This design was run with modified .lib files in place of the original ASAP7 PDK's. Gate delays, capacitances and power were changed (see the excerpt below), so these are not the results of the original ASAP7. The PDK's .lef, .gds and wire RC files are unchanged.

==> src/rtl/ifetch_prefetch_buffer.sv <==
// Instruction fetch prefetch buffer.
// Issues sequential word fetches under a credit limit, queues the returned
// instructions with their PCs in a DEPTH-entry FIFO, and flushes on core redirect.
// Optional build macro: IFETCH_PERF_COUNTERS_EN adds bubble/redirect counters.
module ifetch_prefetch_buffer #(
    parameter int unsigned DEPTH    = 4,
    parameter logic [31:0] RESET_PC = 32'h0000_0000
) (
    input  logic                       clk,
    input  logic                       reset,
    output logic                       imem_req_valid,
    input  logic                       imem_req_ready,
    output logic [31:0]                imem_req_addr,
    input  logic                       imem_rsp_valid,
    input  logic [31:0]                imem_rsp_data,
    input  logic                       redirect_valid,
    input  logic [31:0]                redirect_pc,
    output logic                       instr_valid,
    output logic [31:0]                instr_data,
    output logic [31:0]                instr_pc,
    input  logic                       instr_ready,
    output logic [$clog2(DEPTH):0]     fifo_count
`ifdef IFETCH_PERF_COUNTERS_EN
    ,
    output logic [31:0]                perf_bubble_cnt,
    output logic [31:0]                perf_redirect_cnt
`endif
);

    localparam int unsigned PW = $clog2(DEPTH);
    localparam int unsigned CW = PW + 1;
    localparam int unsigned SW = CW + 1;

    logic [31:0]   fetch_pc;
    logic [31:0]   rsp_pc;
    logic [PW-1:0] wr_ptr;
    logic [PW-1:0] rd_ptr;
    logic [CW-1:0] count;
    logic [CW-1:0] outstanding;
    logic [CW-1:0] drop_cnt;

    logic [31:0]   mem_data [DEPTH];
    logic [31:0]   mem_pc   [DEPTH];

    logic          credit_ok_c;
    logic          req_fire_c;
    logic          push_c;
    logic          drop_c;
    logic          pop_c;
    logic          head_ok_c;
    logic [31:0]   redirect_aligned_c;
    logic [CW-1:0] outstanding_nxt_c;

    // Handshake decode and credit check
    always_comb begin
        credit_ok_c        = (SW'(count) + SW'(outstanding)) < SW'(DEPTH);
        req_fire_c         = credit_ok_c && !redirect_valid && imem_req_ready;
        push_c             = imem_rsp_valid && !redirect_valid && (drop_cnt == '0);
        drop_c             = imem_rsp_valid && !redirect_valid && (drop_cnt != '0);
        head_ok_c          = (count != '0);
        pop_c              = head_ok_c && !redirect_valid && instr_ready;
        redirect_aligned_c = redirect_pc & 32'hFFFF_FFFC;
        outstanding_nxt_c  = outstanding + CW'(req_fire_c) - CW'(imem_rsp_valid);
    end

    // Output view: request channel and FIFO head (forced to zero while in reset / empty)
    always_comb begin
        imem_req_valid = reset && credit_ok_c && !redirect_valid;
        imem_req_addr  = fetch_pc;
        instr_valid    = head_ok_c && !redirect_valid;
        instr_data     = head_ok_c ? mem_data[rd_ptr] : 32'd0;
        instr_pc       = head_ok_c ? mem_pc[rd_ptr]   : 32'd0;
        fifo_count     = count;
    end

    // Control state: PCs, pointers, occupancy, credits and stale-response drop count
    always_ff @(posedge clk or negedge reset) begin
        if (!reset) begin
            fetch_pc    <= RESET_PC;
            rsp_pc      <= RESET_PC;
            wr_ptr      <= '0;
            rd_ptr      <= '0;
            count       <= '0;
            outstanding <= '0;
            drop_cnt    <= '0;
        end else begin
            outstanding <= outstanding_nxt_c;
            if (redirect_valid) begin
                fetch_pc <= redirect_aligned_c;
                rsp_pc   <= redirect_aligned_c;
                wr_ptr   <= '0;
                rd_ptr   <= '0;
                count    <= '0;
                drop_cnt <= outstanding - CW'(imem_rsp_valid);
            end else begin
                if (req_fire_c) begin
                    fetch_pc <= fetch_pc + 32'd4;
                end
                if (drop_c) begin
                    drop_cnt <= drop_cnt - CW'(1);
                end
                if (push_c) begin
                    wr_ptr <= wr_ptr + PW'(1);
                    rsp_pc <= rsp_pc + 32'd4;
                end
                if (pop_c) begin
                    rd_ptr <= rd_ptr + PW'(1);
                end
                count <= count + CW'(push_c) - CW'(pop_c);
            end
        end
    end

    // FIFO storage: no reset needed, occupancy gates visibility
    always_ff @(posedge clk) begin
        if (push_c) begin
            mem_data[wr_ptr] <= imem_rsp_data;
            mem_pc[wr_ptr]   <= rsp_pc;
        end
    end

`ifdef IFETCH_PERF_COUNTERS_EN
    // Saturating performance counters
    always_ff @(posedge clk or negedge reset) begin
        if (!reset) begin
            perf_bubble_cnt   <= 32'd0;
            perf_redirect_cnt <= 32'd0;
        end else begin
            if (instr_ready && !instr_valid && (perf_bubble_cnt != 32'hFFFF_FFFF)) begin
                perf_bubble_cnt <= perf_bubble_cnt + 32'd1;
            end
            if (redirect_valid && (perf_redirect_cnt != 32'hFFFF_FFFF)) begin
                perf_redirect_cnt <= perf_redirect_cnt + 32'd1;
            end
        end
    end
`endif

endmodule
==> config.mk <==
export PLATFORM = asap7
export DESIGN_NAME = ifetch_prefetch_buffer
export DESIGN_NICKNAME = d
export VERILOG_FILES = /design/src/rtl/ifetch_prefetch_buffer.sv
export SDC_FILE = /design/constraint.sdc
export NUM_CORES = 1
export LEC_CHECK = 0
export ABC_AREA = 1
export BUFFER_PORTS_ARGS = -buffer_cell BUFx2_ASAP7_75t_R
export CAP_MARGIN = 40
export CORE_MARGIN = 1
export CORE_UTILIZATION = 54
export CORNER = WC
export DETAILED_ROUTE_END_ITERATION = 12
export GPL_TIMING_DRIVEN = 0
export PLACE_DENSITY_LB_ADDON = 0.1
export SLEW_MARGIN = 25
export SYNTH_ARGS = -nofsm -noshare
export SYNTH_HDL_FRONTEND = slang
export SYNTH_SLANG_ARGS = --single-unit
export WC_NLDM_LIB_FILES = /design/modified/asap7sc7p5t_AO_RVT_SS_nldm_211120.lib /design/modified/asap7sc7p5t_INVBUF_RVT_SS_nldm_220122.lib /design/modified/asap7sc7p5t_OA_RVT_SS_nldm_211120.lib /design/modified/asap7sc7p5t_SIMPLE_RVT_SS_nldm_211120.lib /design/modified/asap7sc7p5t_SEQ_RVT_SS_nldm_220123.lib
==> constraint.sdc <==
# times in ps, capacitances in fF
create_clock -name clk -period 620 [get_ports clk]
set_input_delay 0 -clock clk [delete_from_list [all_inputs] [get_ports clk]]
set_output_delay 0 -clock clk [all_outputs]
set_load 10 [all_outputs]
==> asap7_excerpts/config.mk <==
# Excerpt of asap7/config.mk
# The design's config.mk overrides what is set with ?=.
export DONT_USE_CELLS          = *x1p*_ASAP7* *xp*_ASAP7*
export DONT_USE_CELLS          += SDF* ICG*
export PLACE_DENSITY ?= 0.60
export MIN_ROUTING_LAYER       ?= M2
export MIN_CLK_ROUTING_LAYER   ?= M4
export MAX_ROUTING_LAYER       ?= M7
==> asap7_excerpts/tech.lef <==
# Excerpt of asap7/lef/asap7_tech_1x_201209.lef
LAYER M2
  TYPE ROUTING ;
  DIRECTION HORIZONTAL ;
  WIDTH 0.018 ;
  PITCH 0.045 0.036 ;
END M2
LAYER M3
  TYPE ROUTING ;
  DIRECTION VERTICAL ;
  PITCH 0.036 ;
  WIDTH 0.018 ;
END M3
LAYER M4
  TYPE ROUTING ;
  DIRECTION HORIZONTAL ;
  PITCH 0.048 ;
  WIDTH 0.024 ;
END M4
LAYER M5
  TYPE ROUTING ;
  DIRECTION VERTICAL ;
  PITCH 0.048 ;
  WIDTH 0.024 ;
END M5
LAYER M6
  TYPE ROUTING ;
  DIRECTION HORIZONTAL ;
  PITCH 0.064 ;
  WIDTH 0.032 ;
END M6
LAYER M7
  TYPE ROUTING ;
  DIRECTION VERTICAL ;
  PITCH 0.064 ;
  WIDTH 0.032 ;
  TYPE ROUTING ;
  DIRECTION VERTICAL ;
END M7
# Excerpt of asap7/lef/asap7sc7p5t_28_R_1x_220121a.lef
SITE asap7sc7p5t
  CLASS CORE ;
  SIZE 0.054 BY 0.270 ;
END asap7sc7p5t
==> asap7_excerpts/setRC.tcl <==
# Excerpt of asap7/setRC.tcl
# kohm/um and fF/um, for estimates until the routed wires are extracted.
set_layer_rc -layer M2 -resistance 4.62311E-02 -capacitance 1.84542E-01
set_layer_rc -layer M3 -resistance 3.63251E-02 -capacitance 1.53955E-01
set_layer_rc -layer M4 -resistance 2.03083E-02 -capacitance 1.89434E-01
set_layer_rc -layer M5 -resistance 1.93005E-02 -capacitance 1.71593E-01
set_layer_rc -layer M6 -resistance 1.18619E-02 -capacitance 1.76146E-01
set_layer_rc -layer M7 -resistance 1.25311E-02 -capacitance 1.47030E-01
set_wire_rc -signal -resistance 3.23151E-02 -capacitance 1.73323E-01
set_wire_rc -clock -resistance 5.13971E-02 -capacitance 1.44549E-01
==> asap7_excerpts/modified/cells.lib <==
/* modified .lib: these are not the original PDK's values */
/* An excerpt, not the whole library; the values are the modified ones that the flow read. It holds,
   for a selection of cell families, the type with the most total area after synthesis (run 1). It
   also covers part of the worst setup path after layout (run 1). Some of that path's arcs have
   their delay table, with only the index points near the path's slews and loads. Where several
   tables fit an arc's edges, the slowest sets its delay; tables that set no delay on this path are
   left out. Further tables are examples, with their first few index points only. Units and nominal
   conditions, the same in each file, are given once. Other cells, attributes and tables are
   omitted. */
/* /design/modified/asap7sc7p5t_AO_RVT_SS_nldm_211120.lib (modified) */
library (asap7sc7p5t_AO_RVT_SS_nldm_211120) {
  delay_model : table_lookup;
  capacitive_load_unit (1,ff);
  leakage_power_unit : "1pW";
  time_unit : "1ps";
  voltage_unit : "1V";
  input_threshold_pct_fall : 50;
  input_threshold_pct_rise : 50;
  nom_voltage : 0.63;
  output_threshold_pct_fall : 50;
  output_threshold_pct_rise : 50;
  slew_lower_threshold_pct_fall : 10;
  slew_lower_threshold_pct_rise : 10;
  slew_upper_threshold_pct_fall : 90;
  slew_upper_threshold_pct_rise : 90;
  lu_table_template (delay_template_7x7_x1) {
    variable_1 : input_net_transition;
    variable_2 : total_output_net_capacitance;
  }
  power_lut_template (power_template_7x7_x1) {
    variable_1 : input_transition_time;
    variable_2 : total_output_net_capacitance;
  }
  cell (AO21x1_ASAP7_75t_R) {
    area : 0.08748;
    leakage_power () {
      value : 2776.29;
    }
    pin (Y) {
      direction : output;
      function : "(A1 * A2) + (B)";
      internal_power () {
        related_pin : "B";
        when : "(!A1 * !A2)";
        rise_power (power_template_7x7_x1) {
          index_1 ("5, 10, 20");
          index_2 ("0.72, 1.44, 2.88");
          values ( \
            "0.0842187, 0.0869815, 0.0890929", \
            "0.0817792, 0.0846489, 0.0869598", \
            "0.0772939, 0.079833, 0.082708" \
          );
        }
      }
    }
    pin (A1) {
      direction : input;
      capacitance : 0.607117;
    }
    pin (A2) {
      direction : input;
      capacitance : 0.623337;
    }
    pin (B) {
      direction : input;
      capacitance : 0.624386;
    }
  }
  cell (AOI21x1_ASAP7_75t_R) {
    area : 0.11664;
    pin (Y) {
      direction : output;
      function : "(!A1 * !B) + (!A2 * !B)";
      timing () {
        related_pin : "B";
        timing_sense : negative_unate;
        timing_type : combinational;
        when : "(A1 * !A2)";
        cell_rise (delay_template_7x7_x1) {
          index_1 ("10, 20, 40");
          index_2 ("1.44, 2.88");
          values ( \
            "23.7876, 34.329", \
            "27.0929, 37.5272", \
            "34, 44.5604" \
          );
        }
      }
    }
    pin (A1) {
      direction : input;
      capacitance : 1.21475;
    }
    pin (A2) {
      direction : input;
      capacitance : 1.04472;
    }
    pin (B) {
      direction : input;
      capacitance : 1.25829;
    }
  }
}
/* /design/modified/asap7sc7p5t_INVBUF_RVT_SS_nldm_220122.lib (modified) */
library (asap7sc7p5t_INVBUF_RVT_SS_nldm_211120) {
  lu_table_template (delay_template_7x7_x1) {
    variable_1 : input_net_transition;
    variable_2 : total_output_net_capacitance;
  }
  cell (BUFx12f_ASAP7_75t_R) {
    area : 0.26244;
    pin (Y) {
      direction : output;
      function : "A";
      timing () {
        related_pin : "A";
        timing_sense : positive_unate;
        timing_type : combinational;
        cell_fall (delay_template_7x7_x1) {
          index_1 ("40, 80, 160");
          index_2 ("5.76, 11.52, 23.04");
          values ( \
            "50.6263, 55.6469, 63.882", \
            "64.673, 69.9631, 78.5979", \
            "83.3094, 89.1475, 98.3196" \
          );
        }
      }
    }
    pin (A) {
      direction : input;
      capacitance : 2.76325;
    }
  }
  cell (BUFx2_ASAP7_75t_R) {
    area : 0.0729;
    leakage_power () {
      value : 4092.4;
    }
    pin (Y) {
      direction : output;
      function : "A";
    }
    pin (A) {
      direction : input;
      capacitance : 0.643255;
    }
  }
  cell (BUFx6f_ASAP7_75t_R) {
    area : 0.1458;
    pin (Y) {
      direction : output;
      function : "A";
      timing () {
        related_pin : "A";
        timing_sense : positive_unate;
        timing_type : combinational;
        cell_rise (delay_template_7x7_x1) {
          index_1 ("40, 80, 160");
          index_2 ("5.76, 11.52");
          values ( \
            "51.3404, 60.8714", \
            "64.7049, 74.3713", \
            "83.6107, 93.5701" \
          );
        }
      }
    }
    pin (A) {
      direction : input;
      capacitance : 1.42143;
    }
  }
  cell (INVx1_ASAP7_75t_R) {
    area : 0.04374;
    leakage_power () {
      value : 1223.38;
    }
    pin (Y) {
      direction : output;
      function : "!A";
    }
    pin (A) {
      direction : input;
      capacitance : 0.659793;
    }
  }
  cell (INVx4_ASAP7_75t_R) {
    area : 0.08748;
    pin (Y) {
      direction : output;
      function : "!A";
      timing () {
        related_pin : "A";
        timing_sense : negative_unate;
        timing_type : combinational;
        cell_rise (delay_template_7x7_x1) {
          index_1 ("20, 40, 80");
          index_2 ("2.88, 5.76, 11.52");
          values ( \
            "23.0765, 30.9777, 45.7758", \
            "30.5509, 41.433, 57.7474", \
            "40.307, 55.5792, 78.2784" \
          );
        }
        cell_fall (delay_template_7x7_x1) {
          index_1 ("20, 40, 80, 160");
          index_2 ("5.76, 11.52");
          values ( \
            "26.8243, 38.2217", \
            "36.5485, 50.3121", \
            "49.6904, 69.033", \
            "67.3977, 94.402" \
          );
        }
      }
    }
    pin (A) {
      direction : input;
      capacitance : 2.47487;
    }
  }
}
/* /design/modified/asap7sc7p5t_OA_RVT_SS_nldm_211120.lib (modified) */
library (asap7sc7p5t_OA_RVT_SS_nldm_211120) {
  lu_table_template (delay_template_7x7_x1) {
    variable_1 : input_net_transition;
    variable_2 : total_output_net_capacitance;
  }
  power_lut_template (power_template_7x7_x1) {
    variable_1 : input_transition_time;
    variable_2 : total_output_net_capacitance;
  }
  cell (OA21x2_ASAP7_75t_R) {
    area : 0.10206;
    leakage_power () {
      value : 4941.45;
    }
    pin (Y) {
      direction : output;
      function : "(A1 * B) + (A2 * B)";
      timing () {
        related_pin : "A1";
        timing_sense : positive_unate;
        timing_type : combinational;
        cell_rise (delay_template_7x7_x1) {
          index_1 ("5, 10, 20");
          index_2 ("1.44, 2.88");
          values ( \
            "27.1776, 32.3995", \
            "28.5556, 33.7847", \
            "31.6626, 36.8669" \
          );
        }
      }
      internal_power () {
        related_pin : "B";
        when : "(!A1 * A2)";
        rise_power (power_template_7x7_x1) {
          index_1 ("5, 10");
          index_2 ("1.44, 2.88");
          values ( \
            "0.14316, 0.149449", \
            "0.141157, 0.147224" \
          );
        }
      }
    }
    pin (A1) {
      direction : input;
      capacitance : 0.466835;
    }
    pin (A2) {
      direction : input;
      capacitance : 0.494061;
    }
    pin (B) {
      direction : input;
      capacitance : 0.483763;
    }
  }
}
/* /design/modified/asap7sc7p5t_SIMPLE_RVT_SS_nldm_211120.lib (modified) */
library (asap7sc7p5t_SIMPLE_RVT_SS_nldm_211120) {
  lu_table_template (delay_template_7x7_x1) {
    variable_1 : input_net_transition;
    variable_2 : total_output_net_capacitance;
  }
  cell (AND2x2_ASAP7_75t_R) {
    area : 0.08748;
    leakage_power () {
      value : 5442.89;
    }
    pin (Y) {
      direction : output;
      function : "(A * B)";
      timing () {
        related_pin : "A";
        timing_sense : positive_unate;
        timing_type : combinational;
        cell_rise (delay_template_7x7_x1) {
          index_1 ("5, 10, 20");
          index_2 ("1.44, 2.88, 5.76");
          values ( \
            "43.064, 51.6988, 66.9074", \
            "45.2341, 53.8647, 69.0838", \
            "49.2208, 57.8244, 73.0389" \
          );
        }
      }
    }
    pin (A) {
      direction : input;
      capacitance : 0.389322;
    }
    pin (B) {
      direction : input;
      capacitance : 0.426638;
    }
  }
  cell (FAx1_ASAP7_75t_R) {
    area : 0.20412;
    leakage_power () {
      value : 4167.4;
    }
    pin (CON) {
      direction : output;
      function : "(!A * !B) + (!A * !CI) + (!B * !CI)";
      timing () {
        related_pin : "A";
        timing_sense : negative_unate;
        timing_type : combinational;
        cell_rise (delay_template_7x7_x1) {
          index_1 ("5, 10, 20");
          index_2 ("0.72, 1.44");
          values ( \
            "33.0875, 43.6725", \
            "35.0202, 45.6376", \
            "38.4342, 49.0893" \
          );
        }
      }
    }
    pin (SN) {
      direction : output;
      function : "(A * B * !CI) + (A * !B * CI) + (!A * B * CI) + (!A * !B * !CI)";
    }
    pin (A) {
      direction : input;
      capacitance : 2.1354;
    }
    pin (B) {
      direction : input;
      capacitance : 2.33651;
    }
    pin (CI) {
      direction : input;
      capacitance : 1.77305;
    }
  }
  cell (NAND2x1_ASAP7_75t_R) {
    area : 0.08748;
    leakage_power () {
      value : 2294.78;
    }
    pin (Y) {
      direction : output;
      function : "(!A) + (!B)";
      timing () {
        related_pin : "A";
        timing_sense : negative_unate;
        timing_type : combinational;
        cell_rise (delay_template_7x7_x1) {
          index_1 ("5, 10");
          index_2 ("0.72, 1.44, 2.88");
          values ( \
            "22.1914, 29.228, 43.0047", \
            "24.629, 31.726, 45.5599" \
          );
        }
      }
    }
    pin (A) {
      direction : input;
      capacitance : 0.980393;
    }
    pin (B) {
      direction : input;
      capacitance : 0.979911;
    }
  }
  cell (NOR2x1_ASAP7_75t_R) {
    area : 0.08748;
    leakage_power () {
      value : 1907.07;
    }
    pin (Y) {
      direction : output;
      function : "(!A * !B)";
      timing () {
        related_pin : "A";
        timing_sense : negative_unate;
        timing_type : combinational;
        cell_rise (delay_template_7x7_x1) {
          index_1 ("5, 10, 20");
          index_2 ("0.72, 1.44, 2.88");
          values ( \
            "14.6419, 19.5245, 29.1832", \
            "16.3556, 21.2745, 30.9728", \
            "19.3223, 24.2779, 34.0352" \
          );
        }
      }
    }
    pin (A) {
      direction : input;
      capacitance : 1.21286;
    }
    pin (B) {
      direction : input;
      capacitance : 1.23279;
    }
  }
  cell (OR3x1_ASAP7_75t_R) {
    area : 0.08748;
    leakage_power () {
      value : 2523.65;
    }
    pin (Y) {
      direction : output;
      function : "(A) + (B) + (C)";
      timing () {
        related_pin : "A";
        timing_sense : positive_unate;
        timing_type : combinational;
        cell_rise (delay_template_7x7_x1) {
          index_1 ("20, 40");
          index_2 ("1.44, 2.88, 5.76, 11.52");
          values ( \
            "32.8735, 43.2699, 64.0056, 105.254", \
            "38.9468, 49.5347, 70.305, 111.596" \
          );
        }
      }
    }
    pin (A) {
      direction : input;
      capacitance : 0.669998;
    }
    pin (B) {
      direction : input;
      capacitance : 0.623302;
    }
    pin (C) {
      direction : input;
      capacitance : 0.623937;
    }
  }
  cell (TIEHIx1_ASAP7_75t_R) {
    area : 0.04374;
    leakage_power () {
      value : 1.38808;
    }
    pin (H) {
      direction : output;
      function : "1";
    }
  }
  cell (XOR2x2_ASAP7_75t_R) {
    area : 0.16038;
    leakage_power () {
      value : 4081.5;
    }
    pin (Y) {
      direction : output;
      function : "(A * !B) + (!A * B)";
      timing () {
        related_pin : "A";
        timing_sense : positive_unate;
        timing_type : combinational;
        when : "!B";
        cell_rise (delay_template_7x7_x1) {
          index_1 ("5, 10, 20");
          index_2 ("1.44, 2.88, 5.76");
          values ( \
            "29.4809, 34.93, 44.3187", \
            "30.7808, 36.2183, 45.6004", \
            "33.0202, 38.4574, 47.8244" \
          );
        }
      }
    }
    pin (A) {
      direction : input;
      capacitance : 0.982816;
    }
    pin (B) {
      direction : input;
      capacitance : 1.04534;
    }
  }
}
/* /design/modified/asap7sc7p5t_SEQ_RVT_SS_nldm_220123.lib (modified) */
library (asap7sc7p5t_SEQ_RVT_SS_nldm_220123) {
  lu_table_template (delay_template_7x7) {
    variable_1 : input_net_transition;
    variable_2 : total_output_net_capacitance;
  }
  power_lut_template (passive_power_template_7x1) {
    variable_1 : input_transition_time;
  }
  cell (DFFASRHQNx1_ASAP7_75t_R) {
    area : 0.37908;
    pin (QN) {
      direction : output;
      function : "IQN";
      timing () {
        related_pin : "CLK";
        timing_sense : non_unate;
        timing_type : rising_edge;
        cell_fall (delay_template_7x7) {
          index_1 ("10, 20, 40");
          index_2 ("1.44, 2.88, 5.76");
          values ( \
            "84.2275, 97.29, 116.183", \
            "87.6113, 100.678, 119.58", \
            "93.9633, 107.039, 125.928" \
          );
        }
      }
    }
    pin (CLK) {
      direction : input;
      capacitance : 0.533798;
    }
    pin (D) {
      direction : input;
      capacitance : 0.649208;
    }
    pin (RESETN) {
      direction : input;
      capacitance : 0.865951;
    }
    pin (SETN) {
      direction : input;
      capacitance : 1.26248;
    }
    ff (IQN,IQNN) {
      clear : "!SETN";
      clocked_on : "CLK";
      next_state : "!D";
      preset : "!RESETN";
    }
  }
  cell (DFFHQNx1_ASAP7_75t_R) {
    area : 0.2916;
    leakage_power () {
      value : 3463.06;
    }
    pin (QN) {
      direction : output;
      function : "IQN";
    }
    pin (CLK) {
      direction : input;
      capacitance : 0.549365;
      internal_power () {
        when : "(!D * !QN)";
        fall_power (passive_power_template_7x1) {
          index_1 ("5, 10");
          values ( \
            "0.306885, 0.305455" \
          );
        }
      }
    }
    pin (D) {
      direction : input;
      capacitance : 0.645413;
    }
    ff (IQN,IQNN) {
      clocked_on : "CLK";
      next_state : "!D";
    }
  }
}
Results with the modified .lib:
The excerpt's cells in the synthesized netlist (run 1)
Instances and area
  DFFHQNx1: number 248, total area 72.317 µm²
  AO21x1: number 406, total area 35.517 µm²
  DFFASRHQNx1: number 73, total area 27.673 µm²
  OA21x2: number 162, total area 16.534 µm²
  NAND2x1: number 187, total area 16.359 µm²
  NOR2x1: number 177, total area 15.484 µm²
  AOI21x1: number 72, total area 8.398 µm²
  BUFx2: number 84, total area 6.124 µm²
  INVx1: number 90, total area 3.937 µm²
  XOR2x2: number 23, total area 3.689 µm²
  OR3x1: number 33, total area 2.887 µm²
  BUFx12f: number 8, total area 2.100 µm²
  AND2x2: number 17, total area 1.487 µm²
  BUFx6f: number 3, total area 0.437 µm²
  FAx1: number 2, total area 0.408 µm²
  INVx4: number 1, total area 0.087 µm²
  TIEHIx1: number 1, total area 0.044 µm²
  types not in the excerpt (17): number 167, total area 18.575 µm²
  total: number 1754, total area 232.055 µm²

Cell delays on the worst setup path of the routed design (run 1)
Extracted parasitics: loads include the wires, and delays are computed at the effective capacitance, not at the whole load.
Start of the path
  kind: register -> output
  launch clock arrival: 231.8 ps
Arcs
  DFFASRHQNx1: pins CLK->QN, transitions rise->fall, wire delay to the input 0.0 ps, slew at the input 39.8 ps, output load 3.63 fF, cell delay 111.7 ps
  INVx4: pins A->Y, transitions fall->rise, wire delay to the input 0.5 ps, slew at the input 63.4 ps, output load 1.73 fF, cell delay 30.9 ps
  OR3x1: pins A->Y, transitions rise->rise, wire delay to the input 0.1 ps, slew at the input 36.4 ps, output load 3.99 fF, cell delay 55.9 ps
  INVx4: pins A->Y, transitions rise->fall, wire delay to the input 1.0 ps, slew at the input 71.9 ps, output load 9.35 fF, cell delay 56.2 ps
  BUFx12f: pins A->Y, transitions fall->fall, wire delay to the input 3.8 ps, slew at the input 72.1 ps, output load 22.87 fF, cell delay 72.0 ps
  BUFx12f: pins A->Y, transitions fall->fall, wire delay to the input 5.4 ps, slew at the input 48.9 ps, output load 8.54 fF, cell delay 55.7 ps
  AOI21x1: pins B->Y, transitions fall->rise, wire delay to the input 1.9 ps, slew at the input 24.7 ps, output load 2.77 fF, cell delay 38.1 ps
  BUFx6f: pins A->Y, transitions rise->rise, wire delay to the input 0.8 ps, slew at the input 57.4 ps, output load 10.13 fF, cell delay 64.0 ps
End of the path
  arrival time: 730.7 ps
  required time: 620.0 ps
  slack: -110.7 ps

Results with the modified .lib:
==> results of run 1 <==
==> kinds of logic (layout without fill, tap and decap cells) <==
group,count (synthesis),in the layout
AOI/OAI and AO/OA,733,733
xor gates and xnor gates,23,23
adders and majority gates,2,2
buffers and inverters,220,927
DFF,321,321
other,2,77
and+or+nand+nor,453,453
==> worst max path at each step <==
stage | from | to | slack [ps] | cells after the start
floorplan | fifo_count[0]$_DFF_PN0_ | outstanding[2]$_DFF_PN0_ | -13 | 9
global placement | fifo_count[1]$_DFF_PN0_ | instr_pc[18] | -131 | 6
detailed placement | rd_ptr[0]$_DFFE_PN0P_ | instr_pc[17] | -127 | 7
CTS | fifo_count[1]$_DFF_PN0_ | instr_pc[18] | -112 | 7
global route | fifo_count[1]$_DFF_PN0_ | instr_pc[18] | -134 | 7
finish | fifo_count[1]$_DFF_PN0_ | instr_pc[19] | -111 | 7
==> flip-flops by register name, summed over array words and instances, names as in the netlist <==
register	cells
mem_data	128
mem_pc	120
imem_req_addr	30
rsp_pc	30
drop_cnt	3
fifo_count	3
outstanding	3
rd_ptr	2
wr_ptr	2
==> per-stage QoR <==
step / instances / hold WS [ps]
after floorplan: 1829 / -26.0
after global placement: 2144 / 56.3
after detailed placement: 2147 / 22.3
after CTS: 2616 / 0.175
after global routing: 2688 / -0.0851
final: 2688 / 10.1
==> cell type report <==
cell class	instances	area [sq um]	share of cell area, %
repair buffers	653	65.3	19.8
plain buffers	119	21.9	6.66
clock buffers	57	8.41	2.56
clock inverters	5	0.277	0.0841
inverters	93	4.65	1.41
tie cells	77	3.37	1.02
flip-flops and latches	321	100	30.4
well taps	152	4.43	1.35
multi-input cells	1211	121	36.7
==> critical path, cell delays in order (launching register included) <==
cell,delay (ps)
DFFASRHQNx1,112
INVx4,31
OR3x1,56
INVx4,56
BUFx12f,72
BUFx12f,56
AOI21x1,38
BUFx6f,64
==> layout by cell type, fill, tap and decap left out, drive strengths merged <==
cell | synthesis | routed
NOR3 | 4 | 4
AOI22 | 2 | 2
AND3 | 13 | 13
TIELO | 1 | 4
FA | 2 | 2
OA22 | 1 | 1
XOR2 | 23 | 23
AOI21 | 72 | 72
AND2 | 17 | 17
OA211 | 3 | 3
DFFASRHQN | 73 | 73
DFFHQN | 248 | 248
OR2 | 2 | 2
INV | 93 | 98
AO22 | 2 | 2
NOR2 | 178 | 178
AO21 | 406 | 406
OA21 | 162 | 162
OAI21 | 75 | 75
AO32 | 2 | 2
OR4 | 16 | 16
BUF | 127 | 829
AO221 | 8 | 8
TIEHI | 1 | 73
NAND3 | 3 | 3
OR3 | 33 | 33
NAND2 | 187 | 187
==> per-layer routing <==
metal | global-route usage, % | up-vias | share of wire [%] | wire length, microns
M7 | 0 | - | 0 | 0
M6 | 0 | 0 | 0 | 0
M5 | 2.44 | 0 | 2.4 | 157
M4 | 3.28 | 178 | 11 | 709
M3 | 31.5 | 1327 | 53 | 3440
M2 | 31.9 | 10900 | 34 | 2230
M1 | - | 7344 | - | -
==> power breakdown <==
part | total (mW) | leakage (nW) | switching (mW) | internal (mW)
clock | 0.393 | 335 | 0.197 | 0.196
sequential | 0.605 | 1090 | 0.132 | 0.472
combinational | 1.69 | 7680 | 0.928 | 0.759
total | 2.69 | 9110 | 1.26 | 1.43
==> what timing repair did <==
| action | CTS | global route |
|---|---|---|
| setup buffers | 46 | 42 |
| setup endpoints to repair | 331 | 346 |
| hold buffers | 345 | 10 |
| pin swaps | 5 | 18 |
| hold endpoints to repair | 273 | 17 |
| gates cloned | 18 | 31 |
| gates resized for setup | 451 | 293 |
==> reports/qor.yml, run 1 <==
yosys.area_share.simple_pct: 17.4
r2r_setup_slack_ps: -56
root_buffer: "BUFx4"
finalSetupViolCount: 294
clk_latency_ps: 234
syn_inst: 1754
worstSetupEndpointType: "output port"
cp-start-kind: "flip-flop"
synthAdderAreaFrac_pct: 0.176
synth-xor-area-share_pct: 1.59
grt_overflow: 0
synth_compound_area_share_pct: 30.9
stdcell_area_sq_um: 329
synth_most_common_cell: "AO21x1"
antenna_cells: 0
p_leak_nw: 9110
ir_worst_vdd_mv: 5.52
routed_wl_microns: 6540
synth_area_sq_um: 232
grt_pass1_vias: 17700
period_share_pct: 118
fin_crit_ps: 731
status: "finished with violations"
initialDrtViolationCount: 341
slew_viol_final: 0
yosysSeqAreaShare_pct: 43.1
die_area_sq_um: 517
grt_pass1_wl_microns: 9390
yosys.area.top_type: "DFFHQNx1"
drv_cap: 0
path_max_fanout: 8
cts_max_level: 2
power_mw: 2.69
synth.avg_cell_area_sq_um: 0.132
synthFlopType: "DFFHQNx1"
cts_tree: "done"
cp.arrival_ps: 731
row_count: 76
rsz0062_at_grt: "true"
rr_endpoint: "mem_pc[2][4]$_DFFE_PP_"
nNetsFinal: 2585
place_area_sq_um: 254
required_ps: 620
finalWorstSetupSlack_ps: -111
path_class: "flip-flop to output port"
cts_buffers: 37
synth_cell_types: 34
pwr_density_cell_mw_per_mm2: 8180
drive_above_1_share_pct: 45.0
tightest_slew_ps: 173
routed_via_density: 7.34
num-fill-cells: 1825
finalHoldViolCount: 0
fmax_ghz: 1.37
worstRegToRegCells: 11
die_h_microns: 22.7
min_path_cells: 8
drc_errors: 0
ant_nets: 0
clock-sinks: 321
clk_transition_reported_paths_ps: 40
via_count: 19700
ys_ff_latch: 321
syn_to_final_growth_pct: 41.9
synth_area_leaders: "DFFHQNx1 (31%), AO21x1 (15%), DFFASRHQNx1 (12%), OA21x2 (7.1%), NAND2x1 (7.0%)"
final_util_pct: 77.6
async_flop_share_pct: 22.7
yosys-top-cells-count: "AO21x1 (406), DFFHQNx1 (248), NAND2x1 (187)"
place.gp.congestion: 0.582
die_w_microns: 22.7
hold_path.class: "primary input to flip-flop"
fin_worst_skew_ps: 17.8
ios: 171
firstDrtPassIters: 4
core_region_area_sq_um: 424
dp_hpwl_microns: 3930
slew_headroom_pct: 45.9
synth_comb_area_leader: "compound AO/OA/AOI/OAI gates"
yosys_warnings: 1
grt_max_degree: 34
setup_tns_ps: -12926
grt_usage_pct: 14.3
violations: "negative setup slack"
wl_per_cell_microns: 2.43
ctsLongestPathBuffers: 3
hold_end: "imem_req_addr[15]$_DFFE_PN0P_"
min_from: "redirect_pc[15]"
port_buffers: 163
place_ws_ps: -127
rr_startpoint: "drop_cnt[0]$_DFFE_PN0P_"
synth_top_area_share_pct: 31.2
start_util_pct: 54.7
Power figures use the tool's default switching activity.
==> inputs of run 2 (changes only) <==
--- a/config.mk
+++ b/config.mk
@@ -9,7 +9,7 @@
 export BUFFER_PORTS_ARGS = -buffer_cell BUFx2_ASAP7_75t_R
 export CAP_MARGIN = 40
 export CORE_MARGIN = 1
-export CORE_UTILIZATION = 54
+export CORE_UTILIZATION = 60
 export CORNER = WC
 export DETAILED_ROUTE_END_ITERATION = 12
 export GPL_TIMING_DRIVEN = 0
==> constraint.sdc (replaced) <==
# times in ps, capacitances in fF
create_clock -name clk -period 760 [get_ports clk]
set_input_delay 0 -clock clk [delete_from_list [all_inputs] [get_ports clk]]
set_output_delay 0 -clock clk [all_outputs]
set_load 10 [all_outputs]
Results with the modified .lib:
==> run 2 against run 1 <==
Net effect:
- the run now ends clean
- utilization is 0.52 points lower
- combinational power fell by 28%
- total power shrank 24%
- sequential share of layout area is 3.7 points higher
- register-to-register slack improved by 80 ps
- clock power down 12%
- cell count fell by 3.9%
- global-route usage up 0.56 points
- wire length down 10%
- sequential cell count stayed put
==> reports/qor.yml, run 2 (synthesized netlist as in run 1, its figures left out) <==
drive_above_1_share_pct: 39.3
cts_tree: "done"
hold_path.class: "primary input to flip-flop"
die_w_microns: 21.7
p_sw_uw: 972
grt_usage_pct: 14.8
routed_wl_microns: 5860
finalHoldViolCount: 0
routed_via_density: 7.35
drc_errors: 0
initialDrtViolationCount: 288
cts_buffers: 37
place.gp.congestion: 0.584
final_util_pct: 77.1
port_buffers: 163
finalNonFillerCells: 2582
rsz0062_at_grt: "true"
clk_transition_reported_paths_ps: 38
ios: 171
stdcell_area_sq_um: 294
die_area_sq_um: 469
row_count: 72
tightest_slew_ps: 241
core_region_area_sq_um: 381
place_area_sq_um: 252
status: "finished clean"
fmax_ghz: 1.35
ctsLongestPathBuffers: 3
largest_reg_flops: 128
clkPwrFrac_pct: 17.0
cp-start-kind: "flip-flop"
dp_hpwl_microns: 3840
grt_max_degree: 30
slew_headroom_pct: 24.6
period_share_pct: 97.4
nNetsFinal: 2482
multiInputGateArea_sq_um: 116
die_h_microns: 21.7
clk_latency_ps: 229
largestRegisters: "mem_data: 128 flops, mem_pc: 120 flops"
pwr_density_cell_mw_per_mm2: 6930
dp.cells: 2139
fin_worst_skew_ps: 20.0
p_leak_nw: 6200
top_register: "mem_data"
worstSetupEndpointType: "output port"
fin_crit_ps: 740
seq_area_sq_um: 100
wl_per_cell_microns: 2.27
ir_worst_vdd_mv: 3.52
swShare_pct: 47.7
grt_pass1_wl_microns: 9150
mostFrequentLayoutCell: "BUFx2"
root_buffer: "BUFx4"
comb_power_share_pct: 59.3
ant_nets: 0
syn_to_final_growth_pct: 26.5
num-fill-cells: 1833
grt_pass1_vias: 17800
finalSetupViolCount: 0
grt_overflow: 0
place_ws_ps: -20.5
slew_viol_final: 0
required_ps: 760
path_class: "flip-flop to output port"
finalWorstSetupSlack_ps: 19.7
antenna_cells: 0
cts_max_level: 2
clock-sinks: 321
cp.arrival_ps: 740
drv_cap: 0
firstDrtPassIters: 4
final_cell_mix: "BUFx2 (531), AO21x1 (406), DFFHQNx1 (248), NAND2x1 (185), NOR2x1 (177)"
start_util_pct: 60.9
via_count: 19000
seqPwrFrac_pct: 23.7
intPower_mw: 1.06
path_max_fanout: 10
run 2: layer usage:
layer,GRT usage (%),wire length (microns),vias to the layer above
M7,0,0,-
M6,0,0,0
M5,3.01,161,2
M4,3.69,715,163
M3,32.5,3020,1443
M2,32.5,1960,10200
M1,-,-,7143
run 2: per-stage QoR:
step / power [mW] / hold slack, ps / TNS, ps
floorplan: 1.38 / -26.0 / 0
global placement: 1.56 / 56.4 / -306
detailed placement: 1.57 / 34.3 / -902
CTS: 1.99 / 0.312 / -9.44
global route: 2.09 / 1.06 / -13.7
finish: 2.04 / 11.0 / 0
run 2: path summary, 6_finish.rpt:
kind                                          from                           end  slack (ps)  cells after the start
hold reg to reg            drop_cnt[1]$_DFFE_PN0P_       drop_cnt[1]$_DFFE_PN0P_          88                      1
setup reg to reg           drop_cnt[0]$_DFFE_PN0P_       mem_pc[1][27]$_DFFE_PP_          25                      9
hold / removal                      redirect_valid       drop_cnt[1]$_DFFE_PN0P_          11                      6
min in group asynchronous                    reset  imem_req_addr[3]$_DFFE_PN0P_          26                      7
setup / recovery           fifo_count[0]$_DFF_PN0_                 instr_data[5]          20                      7
max in group asynchronous                    reset        rsp_pc[30]$_DFFE_PN0P_         609                      8
run 2: critical path, cell delays in order (launching register included):
cell and delay [ps]:
DFFASRHQNx1 101, INVx2 44, OR3x1 76, INVx3 57
BUFx6f 72, BUFx12f 59, AOI21x1 25, BUFx3 69
run 2: layout make-up:
cell class	count	area share, %
clock inverters	5	0.223
clock buffers	62	3.21
flip-flops and latches	321	34.1
tie cells	77	1.15
plain buffers	124	4.32
well taps	144	1.43
inverters	93	1.47
repair buffers	545	14.5
multi-input cells	1211	39.6
run 2: what timing repair did:
action	in CTS	in global routing
hold endpoints to repair	271	1
setup buffers	9	5
pin swaps	0	1
hold buffers	364	1
setup endpoints to repair	123	129
cloned	0	0
run 2: power by group through the flow:
stage	clock [mW]	sequential (mW)	combinational, mW
after floorplan	0	0.479	0.904
after global placement	0	0.486	1.08
after detailed placement	0	0.488	1.09
after CTS	0.345	0.480	1.17
after global routing	0.359	0.488	1.25
final	0.346	0.482	1.21
==> inputs of run 3 (changes only) <==
--- a/config.mk
+++ b/config.mk
@@ -8,6 +8,7 @@
 export ABC_AREA = 1
 export BUFFER_PORTS_ARGS = -buffer_cell BUFx2_ASAP7_75t_R
 export CAP_MARGIN = 40
+export CORE_ASPECT_RATIO = 0.9
 export CORE_MARGIN = 1
 export CORE_UTILIZATION = 60
 export CORNER = WC
Results with the modified .lib:
==> run 3 against run 2 <==
Net effect:
- utilization decreased by 0.86 points
- cell count decreased by 1.0%
- fmax increased by 0.24%
- critical path depth down 1
- hold slack worse by 2.0 ps
- clock skew decreased by 0.96 ps
- register-to-register slack barely moved
- sequential share of layout area grew 0.51 points
- setup slack better by 1.7 ps
- largest power group unchanged
==> reports/qor.yml, run 3 (synthesized netlist as in run 1, its figures left out) <==
firstDrtPassIters: 4
start_util_pct: 61.1
die_h_microns: 20.7
p_sw_uw: 953
drc_errors: 0
grt_pass1_wl_microns: 8970
swShare_pct: 48.6
root_buffer: "BUFx4"
via_count: 18900
core_region_area_sq_um: 380
die_w_microns: 22.7
ios: 171
clock-sinks: 321
dp.cells: 2130
syn_to_final_growth_pct: 24.7
cts_max_level: 2
clk_transition_reported_paths_ps: 38
routed_via_density: 7.38
wl_per_cell_microns: 2.25
fin_crit_ps: 739
grt_usage_pct: 14.7
ant_nets: 0
final_util_pct: 76.2
ctsLongestPathBuffers: 3
slew_viol_final: 0
largest_reg_flops: 128
setup_tns_ps: 0
intPower_mw: 1.00
antenna_cells: 0
final_cell_mix: "BUFx2 (542), AO21x1 (406), DFFHQNx1 (248), NAND2x1 (185), NOR2x1 (177)"
status: "finished clean"
place_ws_ps: -12.4
comb_power_share_pct: 59.6
worstSetupEndpointType: "output port"
port_buffers: 163
num-fill-cells: 1838
finalSetupViolCount: 0
cts_tree: "done"
seqPwrFrac_pct: 24.5
nNetsFinal: 2471
drive_above_1_share_pct: 38.8
rsz0062_at_grt: "true"
grt_overflow: 0
ir_worst_vdd_mv: 4.70
period_share_pct: 97.2
top_register: "mem_data"
clk_latency_ps: 223
p_leak_nw: 5980
dp_hpwl_microns: 3740
path_max_fanout: 10
die_area_sq_um: 469
initialDrtViolationCount: 343
drv_cap: 0
finalWorstSetupSlack_ps: 21.4
place_area_sq_um: 252
fin_worst_skew_ps: 19.1
cp.arrival_ps: 739
cp-start-kind: "flip-flop"
mostFrequentLayoutCell: "BUFx2"
required_ps: 760
path_class: "flip-flop to output port"
cts_buffers: 36
slew_headroom_pct: 42.5
place.gp.congestion: 0.587
largestRegisters: "mem_data: 128 flops, mem_pc: 120 flops"
hold-worst-slack_ps: 9.02
tightest_slew_ps: 184
stdcell_area_sq_um: 289
routed_wl_microns: 5740
grt_max_degree: 35
row_count: 68
power_mw: 1.96
pwr_density_cell_mw_per_mm2: 6780
finalHoldViolCount: 0
fmax_ghz: 1.35
grt_pass1_vias: 17600
finalNonFillerCells: 2556
hold_path.class: "primary input to flip-flop"
clkPwrFrac_pct: 15.9
-- run 3: cell count changes in the layout (fill, tap and decap cells not counted), moves of 3 or more --
cell | before | now
BUFx2 | 531 | 542
INVx2 | 6 | 10
BUFx8 | 47 | 37
BUFx6f | 19 | 10
BUFx4f | 30 | 13
BUFx12f | 12 | 9
BUFx3 | 85 | 92
-- run 3: area by class of cell --
cell class / count / area (sq um) / share of cell area, %
inverter: 93 / 4.34 / 1.50
timing repair inverter: 1 / 0.0729 / 0.0252
tap: 136 / 3.97 / 1.37
clock inverter: 5 / 0.321 / 0.111
buffer: 124 / 12.3 / 4.24
sequential: 321 / 100 / 34.6
tie: 77 / 3.37 / 1.16
timing repair buffer: 534 / 40.7 / 14.1
clock buffer: 54 / 8.02 / 2.77
multi-input combinational: 1211 / 116 / 40.2
-- run 3: timing repair --
action                     CTS  global route
setup buffers                7             1
hold buffers               357             2
gates cloned                 1             0
setup endpoints to repair  124            70
hold endpoints to repair   273             2
pin swaps                    0             0
resized for setup           58            51
-- run 3: metal layers --
layer	track usage, %	vias to the layer above	wire (microns)
M7	0	-	0
M6	0	0	0
M5	3.09	0	170
M4	3.08	172	707
M3	31.4	1428	2930
M2	33.6	10100	1940
M1	-	7115	-
-- run 3: power groups by stage --
stage,registers [mW],logic (mW),clock network (mW)
2_1_floorplan,0.479,0.904,0
3_3_place_gp,0.486,1.08,0
3_5_place_dp,0.488,1.08,0
4_1_cts,0.479,1.14,0.311
5_1_grt,0.488,1.21,0.324
6_report,0.481,1.17,0.311
-- run 3: worst max-delay path, cell delays in order (launching register included) --
cell         delay (ps)
DFFASRHQNx1         138
INVx4                49
BUFx3                72
BUFx2                95
AO21x1               58
AOI21x1              26
BUFx3                72
-- run 3: worst paths after layout --
kind	slack [ps]	endpoint	cells past startpoint	startpoint
setup / recovery	21	instr_pc[10]	6	rd_ptr[0]$_DFFE_PN0P_
hold / removal	9	rsp_pc[28]$_DFFE_PN0P_	8	redirect_pc[28]
setup reg to reg	25	mem_data[2][22]$_DFFE_PP_	9	drop_cnt[0]$_DFFE_PN0P_
hold reg to reg	90	drop_cnt[1]$_DFFE_PN0P_	1	drop_cnt[1]$_DFFE_PN0P_
max in group asynchronous	578	rsp_pc[28]$_DFFE_PN0P_	8	reset
min in group asynchronous	28	imem_req_addr[2]$_DFFE_PN0P_	7	reset
